Note: the PDK is modified. The flow below ran on ASAP7 with modified .lib files, in which the cells' delays, pin capacitances and power were randomly rescaled. The results are therefore not those of the original ASAP7. The other PDK files (.lef, .gds, wire RC) are unchanged.

--- src/rtl/mix_column_iter.sv ---
// rtl/mix_column_iter.sv - column-serial forward AES MixColumns engine
// One shared column mixer rewrites the working state in place, one column per clock.
module mix_column_iter (
    input  logic         clk,
    input  logic         rst_n,
    input  logic         in_valid,
    output logic         in_ready,
    input  logic [0:127] state,
    output logic         out_valid,
    input  logic         out_ready,
    output logic [0:127] out
);

    localparam logic [1:0] IDLE = 2'd0;
    localparam logic [1:0] BUSY = 2'd1;
    localparam logic [1:0] DONE = 2'd2;

    logic [1:0]   fsm;
    logic [1:0]   col;
    logic [0:127] st;
    logic [0:31]  col_in;
    logic [0:31]  col_out;
    logic [7:0]   a0, a1, a2, a3;
    logic [7:0]   d0, d1, d2, d3;

    function automatic logic [7:0] xtime(input logic [7:0] b);
        return {b[6:0], 1'b0} ^ (b[7] ? 8'h1b : 8'h00);
    endfunction

    always_comb begin
        col_in = st[{col, 5'b0} +: 32];
        a0 = col_in[0:7];
        a1 = col_in[8:15];
        a2 = col_in[16:23];
        a3 = col_in[24:31];
        d0 = xtime(a0);
        d1 = xtime(a1);
        d2 = xtime(a2);
        d3 = xtime(a3);
        // 3*b is folded in as 2*b ^ b
        col_out = {d0 ^ d1 ^ a1 ^ a2 ^ a3,
                   a0 ^ d1 ^ d2 ^ a2 ^ a3,
                   a0 ^ a1 ^ d2 ^ d3 ^ a3,
                   d0 ^ a0 ^ a1 ^ a2 ^ d3};
    end

    always_ff @(posedge clk or negedge rst_n) begin
        if (!rst_n) begin
            fsm <= IDLE;
            col <= 2'd0;
            st  <= '0;
        end else begin
            case (fsm)
                IDLE: begin
                    if (in_valid) begin
                        st  <= state;
                        col <= 2'd0;
                        fsm <= BUSY;
                    end
                end
                BUSY: begin
                    st[{col, 5'b0} +: 32] <= col_out;
                    col <= col + 2'd1;
                    if (col == 2'd3) begin
                        fsm <= DONE;
                    end
                end
                DONE: begin
                    if (out_ready) begin
                        fsm <= IDLE;
                    end
                end
                default: fsm <= IDLE;
            endcase
        end
    end

    assign in_ready  = (fsm == IDLE);
    assign out_valid = (fsm == DONE);
    assign out       = st;

endmodule

--- config.mk ---
export PLATFORM = asap7
export DESIGN_NAME = mix_column_iter
export DESIGN_NICKNAME = d
export VERILOG_FILES = /design/src/rtl/mix_column_iter.sv
export SDC_FILE = /design/constraint.sdc
export NUM_CORES = 1
export LEC_CHECK = 0
export BUFFER_PORTS_ARGS = -buffer_cell BUFx2_ASAP7_75t_R
export CAP_MARGIN = 10
export CORE_ASPECT_RATIO = 0.7
export CORE_MARGIN = 1.5
export CORE_UTILIZATION = 55
export CORNER = WC
export CTS_CLUSTER_DIAMETER = 10
export DETAILED_ROUTE_END_ITERATION = 10
export PLACE_DENSITY = 0.87
export SETUP_SLACK_MARGIN = 20.0
export SYNTH_ARGS = -nofsm -noshare
export SYNTH_HDL_FRONTEND = slang
export SYNTH_SLANG_ARGS = --single-unit
export TNS_END_PERCENT = 20
export WC_NLDM_LIB_FILES = /design/modified/asap7sc7p5t_AO_RVT_SS_nldm_211120.lib /design/modified/asap7sc7p5t_INVBUF_RVT_SS_nldm_220122.lib /design/modified/asap7sc7p5t_OA_RVT_SS_nldm_211120.lib /design/modified/asap7sc7p5t_SIMPLE_RVT_SS_nldm_211120.lib /design/modified/asap7sc7p5t_SEQ_RVT_SS_nldm_220123.lib
--- constraint.sdc ---
# times in ps, capacitances in fF
create_clock -name clk -period 740 [get_ports clk]
set_input_delay 74 -clock clk [delete_from_list [all_inputs] [get_ports clk]]
set_output_delay 74 -clock clk [all_outputs]
set_load 1 [all_outputs]
--- asap7_excerpts/config.mk ---
# Excerpt of asap7/config.mk
# A value set with ?= is a default, which the design's own settings replace.
export DONT_USE_CELLS          = *x1p*_ASAP7* *xp*_ASAP7*
export DONT_USE_CELLS          += SDF* ICG*
export IO_PLACER_H             ?= M4
export IO_PLACER_V             ?= M5
export MIN_ROUTING_LAYER       ?= M2
export MIN_CLK_ROUTING_LAYER   ?= M4
export MAX_ROUTING_LAYER       ?= M7
--- asap7_excerpts/tech.lef ---
# Excerpt of asap7/lef/asap7_tech_1x_201209.lef
LAYER M2
  TYPE ROUTING ;
  DIRECTION HORIZONTAL ;
  WIDTH 0.018 ;
  PITCH 0.045 0.036 ;
END M2
LAYER M3
  TYPE ROUTING ;
  DIRECTION VERTICAL ;
  PITCH 0.036 ;
  WIDTH 0.018 ;
END M3
LAYER M4
  TYPE ROUTING ;
  DIRECTION HORIZONTAL ;
  PITCH 0.048 ;
  WIDTH 0.024 ;
END M4
LAYER M5
  TYPE ROUTING ;
  DIRECTION VERTICAL ;
  PITCH 0.048 ;
  WIDTH 0.024 ;
END M5
LAYER M6
  TYPE ROUTING ;
  DIRECTION HORIZONTAL ;
  PITCH 0.064 ;
  WIDTH 0.032 ;
END M6
LAYER M7
  TYPE ROUTING ;
  DIRECTION VERTICAL ;
  PITCH 0.064 ;
  WIDTH 0.032 ;
  TYPE ROUTING ;
  DIRECTION VERTICAL ;
END M7
# Excerpt of asap7/lef/asap7sc7p5t_28_R_1x_220121a.lef
SITE asap7sc7p5t
  CLASS CORE ;
  SIZE 0.054 BY 0.270 ;
END asap7sc7p5t
--- asap7_excerpts/setRC.tcl ---
# Excerpt of asap7/setRC.tcl
# kohm/um and fF/um, for estimates until the routed wires are extracted.
set_layer_rc -layer M2 -resistance 4.62311E-02 -capacitance 1.84542E-01
set_layer_rc -layer M3 -resistance 3.63251E-02 -capacitance 1.53955E-01
set_layer_rc -layer M4 -resistance 2.03083E-02 -capacitance 1.89434E-01
set_layer_rc -layer M5 -resistance 1.93005E-02 -capacitance 1.71593E-01
set_layer_rc -layer M6 -resistance 1.18619E-02 -capacitance 1.76146E-01
set_layer_rc -layer M7 -resistance 1.25311E-02 -capacitance 1.47030E-01
set_wire_rc -signal -resistance 3.23151E-02 -capacitance 1.73323E-01
set_wire_rc -clock -resistance 5.13971E-02 -capacitance 1.44549E-01
--- asap7_excerpts/modified/cells.lib ---
/* modified .lib: these are not the original PDK's values */
/* Excerpt of the modified library that the flow read. Cells: for some kinds of gate, the type with
   the most total area after synthesis (run 1). It also covers part of the worst setup path after
   layout (run 1). Some of that path's arcs have their delay table, with only the index points near
   the path's slews and loads. Of an arc's conditions, only those that set its delay on the path are
   kept. The other tables are samples, cut to their first index points. Units and nominal
   conditions, the same in each file, are given once. Everything else is left out. */
/* /design/modified/asap7sc7p5t_AO_RVT_SS_nldm_211120.lib (modified) */
library (asap7sc7p5t_AO_RVT_SS_nldm_211120) {
  delay_model : table_lookup;
  capacitive_load_unit (1,ff);
  leakage_power_unit : "1pW";
  time_unit : "1ps";
  voltage_unit : "1V";
  nom_voltage : 0.63;
  lu_table_template (delay_template_7x7_x1) {
    variable_1 : input_net_transition;
    variable_2 : total_output_net_capacitance;
  }
  power_lut_template (power_template_7x7_x1) {
    variable_1 : input_transition_time;
    variable_2 : total_output_net_capacitance;
  }
  cell (AO221x1_ASAP7_75t_R) {
    area : 0.1458;
    leakage_power () {
      value : 1552.65;
    }
    pin (Y) {
      direction : output;
      function : "(A1 * A2) + (B1 * B2) + (C)";
      timing () {
        related_pin : "B1";
        timing_sense : positive_unate;
        timing_type : combinational;
        when : "(A1 * !A2 * B2 * !C)";
        cell_rise (delay_template_7x7_x1) {
          index_1 ("80, 160, 320");
          index_2 ("0.72, 1.44, 2.88");
          values ( \
            "43.6425, 48.4282, 56.6798", \
            "55.3899, 60.4104, 68.8433", \
            "71.9192, 77.5389, 86.5034" \
          );
        }
      }
      internal_power () {
        related_pin : "C";
        when : "(!A1 * !A2 * !B1 * !B2)";
        rise_power (power_template_7x7_x1) {
          index_1 ("5, 10");
          index_2 ("0.72, 1.44");
          values ( \
            "0.119788, 0.123921", \
            "0.117885, 0.122121" \
          );
        }
      }
    }
    pin (A1) {
      direction : input;
      capacitance : 0.463384;
      rise_capacitance : 0.460378;
      fall_capacitance : 0.463384;
    }
    pin (A2) {
      direction : input;
      capacitance : 0.428948;
      rise_capacitance : 0.427985;
      fall_capacitance : 0.428948;
    }
    pin (B1) {
      direction : input;
      capacitance : 0.512675;
      rise_capacitance : 0.512558;
      fall_capacitance : 0.512675;
    }
    pin (B2) {
      direction : input;
      capacitance : 0.478125;
      rise_capacitance : 0.478125;
      fall_capacitance : 0.473788;
    }
    pin (C) {
      direction : input;
      capacitance : 0.474769;
      rise_capacitance : 0.470327;
      fall_capacitance : 0.474769;
    }
  }
}
/* /design/modified/asap7sc7p5t_INVBUF_RVT_SS_nldm_220122.lib (modified) */
library (asap7sc7p5t_INVBUF_RVT_SS_nldm_211120) {
  lu_table_template (delay_template_7x7_x1) {
    variable_1 : input_net_transition;
    variable_2 : total_output_net_capacitance;
  }
  cell (BUFx2_ASAP7_75t_R) {
    area : 0.0729;
    leakage_power () {
      value : 1244.69;
    }
    pin (Y) {
      direction : output;
      function : "A";
    }
    pin (A) {
      direction : input;
      capacitance : 0.63819;
      rise_capacitance : 0.63819;
      fall_capacitance : 0.638033;
    }
  }
  cell (BUFx6f_ASAP7_75t_R) {
    area : 0.1458;
    pin (Y) {
      direction : output;
      function : "A";
      timing () {
        related_pin : "A";
        timing_sense : positive_unate;
        timing_type : combinational;
        cell_fall (delay_template_7x7_x1) {
          index_1 ("20, 40");
          index_2 ("11.52, 23.04");
          values ( \
            "45.7841, 57.8783", \
            "54.1018, 66.1528" \
          );
        }
      }
    }
    pin (A) {
      direction : input;
      capacitance : 1.41024;
      rise_capacitance : 1.41024;
      fall_capacitance : 1.40871;
    }
  }
  cell (INVx1_ASAP7_75t_R) {
    area : 0.04374;
    leakage_power () {
      value : 721.301;
    }
    pin (Y) {
      direction : output;
      function : "!A";
      timing () {
        related_pin : "A";
        timing_sense : negative_unate;
        timing_type : combinational;
        cell_rise (delay_template_7x7_x1) {
          index_1 ("5, 10, 20");
          index_2 ("0.72, 1.44, 2.88");
          values ( \
            "10.8303, 15.9394, 26.0278", \
            "12.759, 17.9034, 28.0033", \
            "16.5789, 21.8314, 31.954" \
          );
        }
      }
    }
    pin (A) {
      direction : input;
      capacitance : 0.862361;
      rise_capacitance : 0.862361;
      fall_capacitance : 0.861387;
    }
  }
}
/* /design/modified/asap7sc7p5t_OA_RVT_SS_nldm_211120.lib (modified) */
library (asap7sc7p5t_OA_RVT_SS_nldm_211120) {
  lu_table_template (delay_template_7x7_x1) {
    variable_1 : input_net_transition;
    variable_2 : total_output_net_capacitance;
  }
  cell (OA211x2_ASAP7_75t_R) {
    area : 0.11664;
    leakage_power () {
      value : 2312.06;
    }
    pin (Y) {
      direction : output;
      function : "(A1 * B * C) + (A2 * B * C)";
      timing () {
        related_pin : "B";
        timing_sense : positive_unate;
        timing_type : combinational;
        when : "(A1 * !A2 * C)";
        cell_rise (delay_template_7x7_x1) {
          index_1 ("20, 40");
          index_2 ("1.44, 2.88, 5.76");
          values ( \
            "37.7533, 43.4872, 53.1051", \
            "42.3147, 48.0309, 57.6404" \
          );
        }
      }
    }
    pin (A1) {
      direction : input;
      capacitance : 0.475144;
      rise_capacitance : 0.472557;
      fall_capacitance : 0.475144;
    }
    pin (A2) {
      direction : input;
      capacitance : 0.505473;
      rise_capacitance : 0.505473;
      fall_capacitance : 0.505001;
    }
    pin (B) {
      direction : input;
      capacitance : 0.383189;
      rise_capacitance : 0.383189;
      fall_capacitance : 0.377932;
    }
    pin (C) {
      direction : input;
      capacitance : 0.393914;
      rise_capacitance : 0.393914;
      fall_capacitance : 0.386682;
    }
  }
}
/* /design/modified/asap7sc7p5t_SIMPLE_RVT_SS_nldm_211120.lib (modified) */
library (asap7sc7p5t_SIMPLE_RVT_SS_nldm_211120) {
  lu_table_template (delay_template_7x7_x1) {
    variable_1 : input_net_transition;
    variable_2 : total_output_net_capacitance;
  }
  power_lut_template (power_template_7x7_x1) {
    variable_1 : input_transition_time;
    variable_2 : total_output_net_capacitance;
  }
  cell (AND3x1_ASAP7_75t_R) {
    area : 0.08748;
    leakage_power () {
      value : 1040.38;
    }
    pin (Y) {
      direction : output;
      function : "(A * B * C)";
      timing () {
        related_pin : "A";
        timing_sense : positive_unate;
        timing_type : combinational;
        cell_rise (delay_template_7x7_x1) {
          index_1 ("5, 10");
          index_2 ("0.72, 1.44, 2.88");
          values ( \
            "27.1849, 32.1303, 40.7097", \
            "28.2111, 33.1272, 41.7312" \
          );
        }
      }
    }
    pin (A) {
      direction : input;
      capacitance : 0.740702;
      rise_capacitance : 0.738512;
      fall_capacitance : 0.740702;
    }
    pin (B) {
      direction : input;
      capacitance : 0.69003;
      rise_capacitance : 0.69003;
      fall_capacitance : 0.677678;
    }
    pin (C) {
      direction : input;
      capacitance : 0.688963;
      rise_capacitance : 0.688963;
      fall_capacitance : 0.674225;
    }
  }
  cell (NAND2x1_ASAP7_75t_R) {
    area : 0.08748;
    leakage_power () {
      value : 754.726;
    }
    pin (Y) {
      direction : output;
      function : "(!A) + (!B)";
      timing () {
        related_pin : "A";
        timing_sense : negative_unate;
        timing_type : combinational;
        cell_rise (delay_template_7x7_x1) {
          index_1 ("10, 20, 40");
          index_2 ("0.72, 1.44");
          values ( \
            "19.1, 24.6038", \
            "23.1673, 28.6377", \
            "30.8339, 37.0989" \
          );
        }
      }
    }
    pin (A) {
      direction : input;
      capacitance : 1.23936;
      rise_capacitance : 1.23936;
      fall_capacitance : 1.19584;
    }
    pin (B) {
      direction : input;
      capacitance : 1.23875;
      rise_capacitance : 1.23863;
      fall_capacitance : 1.23875;
    }
  }
  cell (NOR2x1_ASAP7_75t_R) {
    area : 0.08748;
    leakage_power () {
      value : 1041.45;
    }
    pin (Y) {
      direction : output;
      function : "(!A * !B)";
    }
    pin (A) {
      direction : input;
      capacitance : 1.30688;
      rise_capacitance : 1.2692;
      fall_capacitance : 1.30688;
    }
    pin (B) {
      direction : input;
      capacitance : 1.32836;
      rise_capacitance : 1.32836;
      fall_capacitance : 1.32596;
    }
  }
  cell (NOR2x2_ASAP7_75t_R) {
    area : 0.1458;
    pin (Y) {
      direction : output;
      function : "(!A * !B)";
      timing () {
        related_pin : "A";
        timing_sense : negative_unate;
        timing_type : combinational;
        cell_fall (delay_template_7x7_x1) {
          index_1 ("20, 40");
          index_2 ("5.76, 11.52");
          values ( \
            "23.3796, 35.1009", \
            "29.7684, 41.3225" \
          );
        }
      }
    }
    pin (A) {
      direction : input;
      capacitance : 2.51608;
      rise_capacitance : 2.44437;
      fall_capacitance : 2.51608;
    }
    pin (B) {
      direction : input;
      capacitance : 2.67884;
      rise_capacitance : 2.67884;
      fall_capacitance : 2.67533;
    }
  }
  cell (OR2x2_ASAP7_75t_R) {
    area : 0.08748;
    leakage_power () {
      value : 2399.82;
    }
    pin (Y) {
      direction : output;
      function : "(A) + (B)";
      timing () {
        related_pin : "A";
        timing_sense : positive_unate;
        timing_type : combinational;
        cell_rise (delay_template_7x7_x1) {
          index_1 ("5, 10, 20");
          index_2 ("1.44, 2.88");
          values ( \
            "37.6367, 45.2923", \
            "40.3536, 48.002", \
            "45.5015, 53.1302" \
          );
        }
      }
    }
    pin (A) {
      direction : input;
      capacitance : 0.714281;
      rise_capacitance : 0.701611;
      fall_capacitance : 0.714281;
    }
    pin (B) {
      direction : input;
      capacitance : 0.7351;
      rise_capacitance : 0.7351;
      fall_capacitance : 0.733581;
    }
  }
  cell (TIEHIx1_ASAP7_75t_R) {
    area : 0.04374;
    leakage_power () {
      value : 1.39936;
    }
    pin (H) {
      direction : output;
      function : "1";
    }
  }
  cell (XNOR2x2_ASAP7_75t_R) {
    area : 0.16038;
    leakage_power () {
      value : 2295.97;
    }
    pin (Y) {
      direction : output;
      function : "(A * B) + (!A * !B)";
      internal_power () {
        related_pin : "B";
        when : "!A";
        rise_power (power_template_7x7_x1) {
          index_1 ("5, 10, 20");
          index_2 ("1.44, 2.88");
          values ( \
            "0.474428, 0.481196", \
            "0.470086, 0.476712", \
            "0.465804, 0.472469" \
          );
        }
      }
    }
    pin (A) {
      direction : input;
      capacitance : 1.35329;
      rise_capacitance : 1.35207;
      fall_capacitance : 1.35329;
    }
    pin (B) {
      direction : input;
      capacitance : 1.28819;
      rise_capacitance : 1.28819;
      fall_capacitance : 1.16047;
    }
  }
  cell (XOR2x2_ASAP7_75t_R) {
    area : 0.16038;
    pin (Y) {
      direction : output;
      function : "(A * !B) + (!A * B)";
      timing () {
        related_pin : "B";
        timing_sense : negative_unate;
        timing_type : combinational;
        when : "A";
        cell_rise (delay_template_7x7_x1) {
          index_1 ("40, 80");
          index_2 ("1.44, 2.88");
          values ( \
            "70.122, 77.1029", \
            "81.7105, 88.6738" \
          );
        }
      }
    }
    pin (A) {
      direction : input;
      capacitance : 1.27088;
      rise_capacitance : 1.17526;
      fall_capacitance : 1.27088;
    }
    pin (B) {
      direction : input;
      capacitance : 1.35173;
      rise_capacitance : 1.35173;
      fall_capacitance : 1.33973;
    }
  }
}
/* /design/modified/asap7sc7p5t_SEQ_RVT_SS_nldm_220123.lib (modified) */
library (asap7sc7p5t_SEQ_RVT_SS_nldm_220123) {
  lu_table_template (delay_template_7x7) {
    variable_1 : input_net_transition;
    variable_2 : total_output_net_capacitance;
  }
  power_lut_template (passive_power_template_7x1) {
    variable_1 : input_transition_time;
  }
  cell (DFFASRHQNx1_ASAP7_75t_R) {
    area : 0.37908;
    leakage_power () {
      value : 3203.51;
    }
    pin (QN) {
      direction : output;
      function : "IQN";
      timing () {
        related_pin : "CLK";
        timing_sense : non_unate;
        timing_type : rising_edge;
        cell_fall (delay_template_7x7) {
          index_1 ("20, 40");
          index_2 ("1.44, 2.88");
          values ( \
            "128.56, 147.735", \
            "137.881, 157.068" \
          );
        }
      }
    }
    pin (CLK) {
      direction : input;
      capacitance : 0.47738;
      rise_capacitance : 0.47738;
      fall_capacitance : 0.476736;
      internal_power () {
        when : "(!D * !RESETN * !SETN * !QN)";
        rise_power (passive_power_template_7x1) {
          index_1 ("5, 10");
          values ( \
            "0.225004, 0.223338" \
          );
        }
      }
    }
    pin (D) {
      direction : input;
      capacitance : 0.580592;
      rise_capacitance : 0.580592;
      fall_capacitance : 0.573862;
    }
    pin (RESETN) {
      direction : input;
      capacitance : 0.774428;
      rise_capacitance : 0.774428;
      fall_capacitance : 0.771173;
    }
    pin (SETN) {
      direction : input;
      capacitance : 1.12905;
      rise_capacitance : 1.12905;
      fall_capacitance : 1.12849;
    }
    ff (IQN,IQNN) {
      clear : "!SETN";
      clocked_on : "CLK";
      next_state : "!D";
      preset : "!RESETN";
    }
  }
}
(results with the modified .lib)
# Yosys cells after proc, flatten, opt, wreduce, memory -nomap -nowiden
# Cells that the tools add are included.
# totals
reg_bits,132
latch_bits,0
ram_bits,0
mem_bits_ro,0
in_bits,132
out_inout_bits,130
elab_cells,52
n_memories,0
# classes
add_sub_neg,2
multipliers,0
n_div,0
magnitude_cmp,0
eq_ne,6
shifts,3
n_mux,13
bitwise_logic,21
reduce_logical,4
# ops
operator,n
128-bit case mux with 2 select lines,1
"129-bit by 9-bit variable shift with 128-bit output, first input constant",1
128-bit by 8-bit indexed part select with 129-bit output,1
129-bit by 9-bit indexed part select with 128-bit output,1
128-bit bitwise mux,1
128-bit 2-to-1 mux,1
8-bit bitwise XOR,16
8-bit by 5-bit bitwise XOR with 8-bit output,4
5-bit 2-to-1 mux,4
8-bit negator with 9-bit output,1
2-bit 2-to-1 mux,4
7-bit inverter with 8-bit output,1
2-bit case mux with 3 select lines,1
"2-bit equality test, second input constant",2
"2-bit inequality test, second input constant",2
2-bit case mux with 2 select lines,1
3-bit AND reduction,1
"2-bit by 1-bit adder with 2-bit output, second input constant",1
"2-bit by 1-bit equality test with 1-bit output, second input constant",1
2-bit zero test,1
"2-bit by 1-bit inequality test with 1-bit output, second input constant",1
2-bit AND reduction,1
2-bit nonzero test,1

# Depth between registers and ports, before layout
# Gate-level depths: netlist (run 1).
# logic_depth
ltp_word,11
depth_mapped,10
depth_no_buf,7

# Worst setup path after synthesis (run 1)
# Ideal clock, no wire load.
# synth_path
path_kind,register to register
from,register col[0]
to,register st (netlist bit out[62])
setup_ps,46.9
arrival_time_ps,599.7
t_required_ps,693.1
setup_slack_ps,93.3
path_stages_with_launch,10
n_path_buf,3
synth_period_minus_slack_ps,646.7
cell_sequence,DFFASRHQNx1 BUFx12f BUFx12f BUFx6f OA211x2 NOR2x1 XNOR2x2 XNOR2x2 XNOR2x1 AO221x1
# synth_between
elab_chain_len,11
elab_cells_between_ends,31
cone_classes,add/sub (1); shift (3); mux (6); bitwise (21)
# synth_lines
item,line,rtl
"start, declared",19,logic [1:0] col;
"start signal, assigned",63,col <= col + 2'd1;
7-bit inverter with 8-bit output (implied by the code) *,"31, 62",
128-bit by 8-bit indexed part select with 129-bit output,31,"col_in = st[{col, 5'b0} +: 32];"
5-bit 2-to-1 mux,27,"return {b[6:0], 1'b0} ^ (b[7] ? 8'h1b : 8'h00);"
8-bit by 5-bit bitwise XOR with 8-bit output,27,
8-bit bitwise XOR (on tied branches) (4 in series),"44, 41, 42",
129-bit by 9-bit indexed part select with 128-bit output,62,"st[{col, 5'b0} +: 32] <= col_out;"
128-bit bitwise mux *,62,
128-bit case mux with 2 select lines *,53,case (fsm)
"end signal, assigned",56,st <= state;
"end signal, assigned by index",62,
"end, declared",20,logic [0:127] st;
# Every way passes the cells marked *; elsewhere a longest branch is shown, timed or not.
# A chain may end at the register's enable or synchronous reset.

# Worst setup path in the final report (run 1)
# layout_path
from,register col[0]
to,register st (netlist bit out[70])
# The elaborated chain is that of the path after synthesis.

# Use of the excerpt's cells after synthesis (run 1)
# synth_cell_usage
cell_type,n,area_um2
DFFASRHQNx1,132,50.039
AO221x1,94,13.705
XNOR2x2,59,9.462
NOR2x1,87,7.611
OA211x2,62,7.232
INVx1,134,5.861
NAND2x1,65,5.686
AND3x1,64,5.599
XOR2x2,23,3.689
BUFx2,46,3.353
NOR2x2,10,1.458
BUFx6f,2,0.292
OR2x2,3,0.262
TIEHIx1,1,0.044
other types (11),134,15.586
total,916,129.879

# Slew, load and delay along the final worst setup path (run 1)
# Extracted parasitics: loads include the wires, and delays are computed at the effective capacitance, not at the whole load.
# layout_launch
path_kind,register to register
launch_clk_at_ps,169.8
# layout_path_arcs
cell_type,arc,edges,input_wire_delay_ps,in_slew_ps,output_load_fF,arc_delay_ps,t_out_ps
DFFASRHQNx1,CLK->QN,rise->fall,0.0,30.0,1.69,136.5,306.3
BUFx3,A->Y,fall->fall,0.2,64.4,5.16,62.2,368.7
BUFx10,A->Y,fall->fall,0.6,32.6,9.03,53.6,422.9
BUFx6f,A->Y,fall->fall,2.4,27.4,14.20,51.3,476.6
NAND2x1,A->Y,fall->rise,0.5,38.8,0.54,28.8,505.9
OA211x2,B->Y,rise->rise,0.0,38.1,2.53,46.1,552.1
NOR2x2,A->Y,rise->fall,0.2,29.7,10.79,35.6,587.9
XOR2x2,B->Y,fall->rise,2.2,55.7,1.96,77.1,667.2
XNOR2x2,B->Y,rise->fall,0.3,28.9,4.58,80.8,748.3
XNOR2x1,A->Y,fall->rise,0.6,42.6,4.28,57.1,806.0
AO221x1,B1->Y,rise->rise,1.7,89.1,0.97,46.6,854.3
# layout_capture
arrival_time_ps,854.4
t_required_ps,867.7
setup_slack_ps,13.3

(results with the modified .lib)
==> results of run 1 <==
[kinds of logic after synthesis]
family          Yosys count  share of synthesized area [%]
flops                   132                           38.5
simple gates            234                           16.2
xor+xnor                110                           13.9
other cells               1                         0.0337
compound gates          235                           21.9
buf+inv                 204                           9.41
[through the flow]
step                std cells  util [%]  hold slack, ps  area (µm²)  setup WS (ps)
global placement         1358      66.3             110         154           36.2
global route             1751      80.5          -0.117         187           9.65
detailed placement       1358      66.3             111         154           29.4
finish                   1751      80.5            7.19         187           13.3
CTS                      1669      77.7           -11.7         181           21.8
floorplan                1047         -            35.9         136           93.3
[critical path: cells and delay by family (launching register included)]
family / cells / cell delay (ps)
buf+inv: 3 / 167
compound gates: 2 / 93
xor+xnor: 3 / 215
flops: 1 / 136
simple gates: 2 / 64
[routing by layer]
| metal | vias to the layer above | GRT usage [%] | part of all wire [%] |
|---|---|---|---|
| M1 | 4392 | - | - |
| M2 | 6729 | 34.4 | 27 |
| M5 | 7 | 3.56 | 4.4 |
| M3 | 1922 | 30.1 | 46 |
| M7 | - | 0 | 0 |
| M6 | 0 | 0 | 0.063 |
| M4 | 246 | 8.14 | 22 |
[repair_timing]
| item | CTS | global route |
|---|---|---|
| setup buffers | 0 | 5 |
| hold buffers | 279 | 75 |
| endpoints found under the setup margin | 0 | 81 |
| endpoints found under the hold margin | 219 | 75 |
[worst max path at each step]
stage / startpoint / to / slack [ps] / cells past startpoint
2_1_floorplan: col[0]$_DFFE_PN0P_ / out[62]$_DFFE_PN0P_ / 93 / 9
3_3_place_gp: col[0]$_DFFE_PN0P_ / out[112]$_DFFE_PN0P_ / 36 / 8
3_5_place_dp: col[0]$_DFFE_PN0P_ / out[26]$_DFFE_PN0P_ / 29 / 9
4_1_cts: col[0]$_DFFE_PN0P_ / out[0]$_DFFE_PN0P_ / 22 / 9
5_1_grt: col[0]$_DFFE_PN0P_ / out[6]$_DFFE_PN0P_ / 10 / 10
6_report: col[0]$_DFFE_PN0P_ / out[70]$_DFFE_PN0P_ / 13 / 10
[flip-flops by register name, summed over array words and instances (netlist names)]
name  cells
col       2
fsm       2
out     128
[final cells by class]
type	count	area (µm²)
Clock buffer	26	5.58
Clock inverter	6	0.423
Fill cell	862	45.3
Inverter	134	5.88
Multi-Input combinational cell	579	67.6
Sequential cell	132	50.0
Tap cell	94	2.74
Tie cell	132	5.77
Timing Repair Buffer	648	49.0
[synth_stat cells]
cell / instances
OR2x2: 3
XOR2x1: 1
BUFx3: 10
NOR2x1: 87
AND3x1: 64
DFFASRHQNx1: 132
XNOR2x2: 59
OR3x1: 2
AO21x1: 59
INVx1: 134
AO221x2: 5
XOR2x2: 23
NAND2x1: 65
BUFx2: 46
OAI22x1: 1
TIEHIx1: 1
BUFx12f: 3
OA21x2: 14
AND2x2: 3
AO221x1: 94
BUFx6f: 2
NOR2x2: 10
XNOR2x1: 27
BUFx4f: 9
OA211x2: 62
==> results.tsv, run 1 <==
metric	value	unit
run status	completed	
via density per instance	7.59	
largest net degree at the start of global routing	93	
total of warnings raised by yosys	1	
Setup crit end kind	flop	
post-synthesis instance area	130	µm²
total wire length after detailed routing	4760	µm
Remaining DRCs	0	
share of the clock period used by the worst path after layout	98.2	%
M3 Wirelength	2210	µm
worst reg2reg startpoint	col[0]$_DFFE_PN0P_	
top cell type's share of synthesized area	38.5	%
H-Tree Depth	4	
final-stage net count	1776	
routability congestion estimate	0.619	
Area growth, synth to finish	44.0	%
Chip Height	15.9	µm
leading cell types by total area after synthesis	DFFASRHQNx1, AO221x1, XNOR2x2	
num ports	262	
critical register-to-register path endpoint	out[70]$_DFFE_PN0P_	
CP cell instances	BUFx3 -> BUFx10 -> BUFx6f -> NAND2x1 -> OA211x2 -> NOR2x2 -> XOR2x2 -> XNOR2x2 -> XNOR2x1 -> AO221x1	
most common library cell in the layout ignoring fill and taps	BUFx2	
category of the worst setup path launch point	flop	
width of the die	21.4	µm
layout cell share with drive strength beyond 1	51.9	%
arrival time of data at the critical path endpoint	854	ps
Crit Path Category	reg2reg	
max incr delay on CP	136	ps
setup repair after global routing missed its margin	yes	
sequential element share of the synthesized area	38.5	%
Setup TNS Final	0	ps
starting utilization of the core area	55.9	%
upper clock frequency limit	1.38	GHz
Starting DRT DRC Count	506	
post-CTS clock slew at the launch and capture registers of the worst setup and hold paths	30	ps
via count	13300	
Max-cap violations	0	
max-slew violation count	0	
Die Area	339	µm²
clock latency of the later-clocked register in the worst-skew pair	174	ps
# rows	47	
TritonCTS clock tree	done	
number of nets with antenna violations after routing	0	
critical path data required time	868	ps
detailed-route wire length per cell	2.72	µm
total number of clock tree sinks	132	
cell count of the worst reg-to-reg path	10	
number of cells on the worst hold path	4	
buffers added on ports	261	
Longest Clk Path Bufs	2	
TritonCTS buffer count	17	
worst setup slack for register-to-register paths	13	ps
GRT Residual Overflow	0	
top cell type by total area after synthesis	DFFASRHQNx1	
library cells used by synthesis	25	
ANT cells	0	
Hold Fails Final Rpt	0	
Worst Hold Class	in2reg	
wire length on M2	1280	µm
Post-Syn Instances	916	
worst-case headroom to the max-slew limit	8.80	%
wire length of the first global-routing pass	6520	µm
commonest cells after routing, fill and taps aside	BUFx2, INVx1, DFFASRHQNx1, TIEHIx1, AO221x1	
length of the first detailed-routing pass in iterations	4	
number of failing setup endpoints in the final timing report	0	
register bit count reported by yosys	132	
total core area	232	µm²
CTS Root Cell	BUFx4	
final period demand of the worst path	727	ps
Clock Skew	13.9	ps
origin of the worst min-delay path	state[6]	
Slowest cell on crit path	DFFASRHQNx1	
Mapped Avg Cell Area	0.142	µm²
Tot GR Track Use	15.5	%
number of global-route vias before repair	11300	
hpwl dp	2940	µm
wire length on M4	1050	µm
maximum fanout encountered on the critical timing path	14	
endpoint with the worst hold slack	out[6]$_DFFE_PN0P_	
transition time of the tightest slew-check pin	292	ps
Power of run 1 is not shown: default switching activity piles up to over one toggle a cycle in this logic, so the estimate is an artifact.
==> run 2, diff against run 1 <==
CORE_ASPECT_RATIO = default   (was 0.7)
(results with the modified .lib)
==> results.tsv, run 2 (synthesized netlist as in run 1, its figures left out) <==
metric	value	unit	change
Hold Fails Final Rpt	0		unchanged
# rows	56		+19%
run status	completed		
Setup crit end kind	flop		
length of the first detailed-routing pass in iterations	5		+1
Clock Skew	13.5	ps	-0.390 ps
Starting DRT DRC Count	489		-3.4%
transition time of the tightest slew-check pin	286	ps	-5.39 ps
share of the clock period used by the worst path after layout	96.3	%	-1.9 points
minimum hold slack	5.74	ps	-1.45 ps
largest net degree at the start of global routing	94		+1.1%
hpwl dp	2810	µm	-4.7%
most common library cell in the layout ignoring fill and taps	BUFx2		
CTS Root Cell	BUFx4		
worst-case setup slack after placement	40.3	ps	+10.8 ps
Chip Height	18.4	µm	+16%
number of failing setup endpoints in the final timing report	0		unchanged
final-stage net count	1767		-0.51%
via density per instance	7.61		+0.21%
post-CTS clock slew at the launch and capture registers of the worst setup and hold paths	32	ps	+2 ps
starting utilization of the core area	56.0	%	+0.10 points
upper clock frequency limit	1.40	GHz	+2.0%
total number of clock tree sinks	132		unchanged
buffers added on ports	261		unchanged
Crit Path Category	reg2reg		
H-Tree Depth	4		unchanged
TritonCTS clock tree	done		
commonest cells after routing, fill and taps aside	BUFx2, INVx1, DFFASRHQNx1, TIEHIx1, AO221x1		
routability congestion estimate	0.591		-4.4%
sequential cell area in the final layout	50.0	µm²	unchanged
Max-cap violations	0		unchanged
width of the die	18.4	µm	-14%
detailed-route wire length per cell	2.70	µm	-0.70%
number of nets with antenna violations after routing	0		unchanged
setup repair after global routing missed its margin	no		
arrival time of data at the critical path endpoint	844	ps	-10 ps
wire length of the first global-routing pass	6540	µm	+0.37%
layout cell share with drive strength beyond 1	51.6	%	-0.26 points
max FFs per register	128		unchanged
clock latency of the later-clocked register in the worst-skew pair	175	ps	about the same
number of global-route vias before repair	11500		+1.4%
ANT cells	0		unchanged
final period demand of the worst path	713	ps	-14.1 ps
critical path data required time	871	ps	+4 ps
TritonCTS buffer count	17		unchanged
category of the worst setup path launch point	flop		
area taken by multi-input logic gates	67.6	µm²	unchanged
Area growth, synth to finish	43.4	%	
maximum fanout encountered on the critical timing path	29		+15
via count	13400		+0.73%
worst-case headroom to the max-slew limit	10.5	%	+1.7 points
max-slew violation count	0		unchanged
Tot GR Track Use	15.4	%	-0.11 points
Remaining DRCs	0		unchanged
GRT Residual Overflow	0		unchanged
Setup TNS Final	0	ps	unchanged
Longest Clk Path Bufs	2		unchanged
total core area	232	µm²	-0.18%
total wire length after detailed routing	4750	µm	-0.19%
Filler cells	888		+3.0%
Worst Hold Class	in2reg		
Die Area	337	µm²	-0.44%
num ports	262		unchanged
least setup slack across all paths after layout	27.4	ps	+14.1 ps
## run 2: cell type report
class	count	share of cell area (%)
repair buffers	639	25.7
clock buffers	25	2.91
multi-input cells	579	36.3
inverters	134	3.16
clock inverters	7	0.243
well taps	112	1.75
tie cells	132	3.10
flip-flops and latches	132	26.9
## run 2: stage by stage
stage	cell area, µm²	std cells	utilization, %
2_1_floorplan	136	1047	-
3_3_place_gp	154	1370	66.3
3_5_place_dp	154	1370	66.3
4_1_cts	180	1683	77.8
5_1_grt	186	1760	80.3
6_report	186	1760	80.3
## run 2: repair_timing
item | 4_1_cts | 5_1_grt
hold endpoints to repair | 224 | 62
setup buffers | 0 | 1
endpoints found under the setup margin | 0 | 90
hold buffers | 281 | 74
## run 2: path summary, 6_finish.rpt
check                                         start                  end  slack, ps  cells after the start
worst max-delay path             col[0]$_DFFE_PN0P_  out[18]$_DFFE_PN0P_         27                     10
worst min-delay path                      state[78]  out[78]$_DFFE_PN0P_          6                      5
worst max register to register   col[0]$_DFFE_PN0P_  out[18]$_DFFE_PN0P_         27                     10
worst min register to register  out[52]$_DFFE_PN0P_  out[52]$_DFFE_PN0P_        141                      2
max in group asynchronous                     rst_n  out[54]$_DFFE_PN0P_        601                      4
min in group asynchronous                     rst_n  out[15]$_DFFE_PN0P_         13                      4
## run 2: worst max-delay path: stages, from the launching register on
cell and delay, ps:
DFFASRHQNx1 115, BUFx3 61, BUFx4f 96, NAND2x1 31
OA211x2 55, NOR2x1 28, XNOR2x2 80, XOR2x2 68
XNOR2x2 58, AO221x1 38, BUFx2 34
## run 2: per-layer routing
| layer | routed length (µm) | vias to the layer above | part of all wire [%] | track usage (%) |
|---|---|---|---|---|
| M1 | - | 4379 | - | - |
| M3 | 2370 | 1939 | 50 | 32.5 |
| M6 | 2 | 2 | 0.042 | 0.0724 |
| M5 | 261 | 4 | 5.5 | 4.34 |
| M2 | 1180 | 6748 | 25 | 32.3 |
| M7 | 4 | - | 0.084 | 0.150 |
| M4 | 933 | 321 | 20 | 6.09 |
Power of run 2 is left out for the same reason.
==> run 3, diff against run 2 <==
GPL_TIMING_DRIVEN = 0   (was default)
(results with the modified .lib)
==> results.tsv, run 3 (synthesized netlist as in run 1, its figures left out) <==
metric	value	unit	change
run status	completed		
Chip Height	18.4	µm	unchanged
most common library cell in the layout ignoring fill and taps	BUFx2		
core occupancy in the finished layout	82.3	%	+2.0 points
Starting DRT DRC Count	493		+0.82%
Setup TNS Final	0	ps	unchanged
Remaining DRCs	0		unchanged
layout cell share with drive strength beyond 1	53.0	%	+1.4 points
upper clock frequency limit	1.38	GHz	-1.7%
transition time of the tightest slew-check pin	216	ps	-70.2 ps
routability congestion estimate	0.646		+9.3%
final-stage net count	1817		+2.8%
maximum fanout encountered on the critical timing path	10		-66%
total number of clock tree sinks	132		unchanged
setup repair after global routing missed its margin	yes		
starting utilization of the core area	56.0	%	unchanged
via density per instance	7.68		+0.88%
critical path data required time	875	ps	+4 ps
hpwl dp	3390	µm	+21%
TritonCTS buffer count	17		unchanged
buffers added on ports	261		unchanged
wire length on M4	1060	µm	+14%
commonest cells after routing, fill and taps aside	BUFx2, INVx1, DFFASRHQNx1, TIEHIx1, AO221x1		
Worst Hold Class	in2reg		
Filler cells	883		-0.56%
Clock Skew	17.5	ps	+4.06 ps
total wire length after detailed routing	5260	µm	+11%
arrival time of data at the critical path endpoint	860	ps	+16 ps
number of nets with antenna violations after routing	0		unchanged
CTS Root Cell	BUFx4		
least setup slack across all paths after layout	15.3	ps	-12.1 ps
number of failing setup endpoints in the final timing report	0		unchanged
Crit Path Category	reg2reg		
number of global-route vias before repair	12200		+5.7%
num ports	262		unchanged
# rows	56		unchanged
origin of the worst min-delay path	state[86]		
Post-CTS Setup Inserts	0		unchanged
TritonCTS clock tree	done		
Die Area	337	µm²	unchanged
post-CTS clock slew at the launch and capture registers of the worst setup and hold paths	31	ps	about the same
width of the die	18.4	µm	unchanged
length of the first detailed-routing pass in iterations	4		-1
detailed-route wire length per cell	2.91	µm	+7.7%
final period demand of the worst path	725	ps	+12.1 ps
largest net degree at the start of global routing	55		-41%
max FFs per register	128		unchanged
ANT cells	0		unchanged
wire length of the first global-routing pass	7150	µm	+9.3%
category of the worst setup path launch point	flop		
total core area	232	µm²	unchanged
max-slew violation count	0		unchanged
GRT Residual Overflow	0		unchanged
worst-case setup slack after placement	39.0	ps	-1.27 ps
crit path from	col[1]$_DFFE_PN0P_		
via count	13900		+3.7%
Longest Clk Path Bufs	2		unchanged
M3 Wirelength	2600	µm	+9.5%
Area growth, synth to finish	46.9	%	
Hold Fails Final Rpt	0		unchanged
worst-case headroom to the max-slew limit	32.4	%	+22 points
H-Tree Depth	4		unchanged
share of the clock period used by the worst path after layout	97.9	%	+1.6 points
Max-cap violations	0		unchanged
clock latency of the later-clocked register in the worst-skew pair	181	ps	+6 ps
Tot GR Track Use	17.2	%	+1.7 points
wire length on M2	1260	µm	+6.8%
worst reg2reg startpoint	col[1]$_DFFE_PN0P_		
Setup crit end kind	flop		
==> run 3: changes by cell type in the layout (fill, tap and decap cells not counted), moves of 3 or more <==
cell     before  now
BUFx2       624  661
BUFx4f        1    9
BUFx3         4   11
BUFx12f       0    3
BUFx5         3    0
BUFx6f        5    2
==> run 3: final cells by class <==
type,count,area [µm²],area share [%]
tie cells,132,5.77,3.03
plain buffers,70,6.37,3.34
flip-flops and latches,132,50.0,26.2
well taps,112,3.27,1.71
multi-input cells,579,67.6,35.4
clock buffers,24,5.47,2.87
repair buffers,619,46.0,24.1
inverters,134,5.86,3.07
clock inverters,7,0.452,0.237
==> run 3: critical path: stages (launching register included) <==
cell	delay, ps
DFFASRHQNx1	135
BUFx2	81
BUFx2	86
OA211x2	76
NOR2x2	29
XNOR2x2	91
XOR2x2	76
XNOR2x1	56
AO221x1	49
==> run 3: repair_timing <==
item	in CTS	in global routing
hold endpoints to repair	263	65
hold buffers	291	65
resized for setup	0	2
endpoints found under the setup margin	0	30
==> run 3: metal layers <==
layer | GRT usage (%) | part of all wire [%]
M7 | 0 | 0
M6 | 0 | 0.095
M4 | 7.62 | 20
M5 | 6.20 | 6.4
M3 | 35.8 | 49
M2 | 34.5 | 24
==> run 3: worst paths after layout <==
kind,to,slack [ps],cells past startpoint
max reg2reg,out[41]$_DFFE_PN0P_,15,8
min reg2reg,col[1]$_DFFE_PN0P_,138,1
max,out[41]$_DFFE_PN0P_,15,8
min,out[86]$_DFFE_PN0P_,4,5
min in group asynchronous,out[65]$_DFFE_PN0P_,20,5
max in group asynchronous,out[42]$_DFFE_PN0P_,603,5
==> run 3: metrics by stage <==
step | instance area, µm² | hold WS (ps) | cells
after detailed placement | 159 | 82.4 | 1422
after global placement | 158 | 110 | 1420
final | 191 | 4.41 | 1809
after global routing | 191 | -1.55 | 1809
after CTS | 186 | -10.9 | 1744
after floorplan | 136 | 35.9 | 1047
Power of run 3 is left out for the same reason.
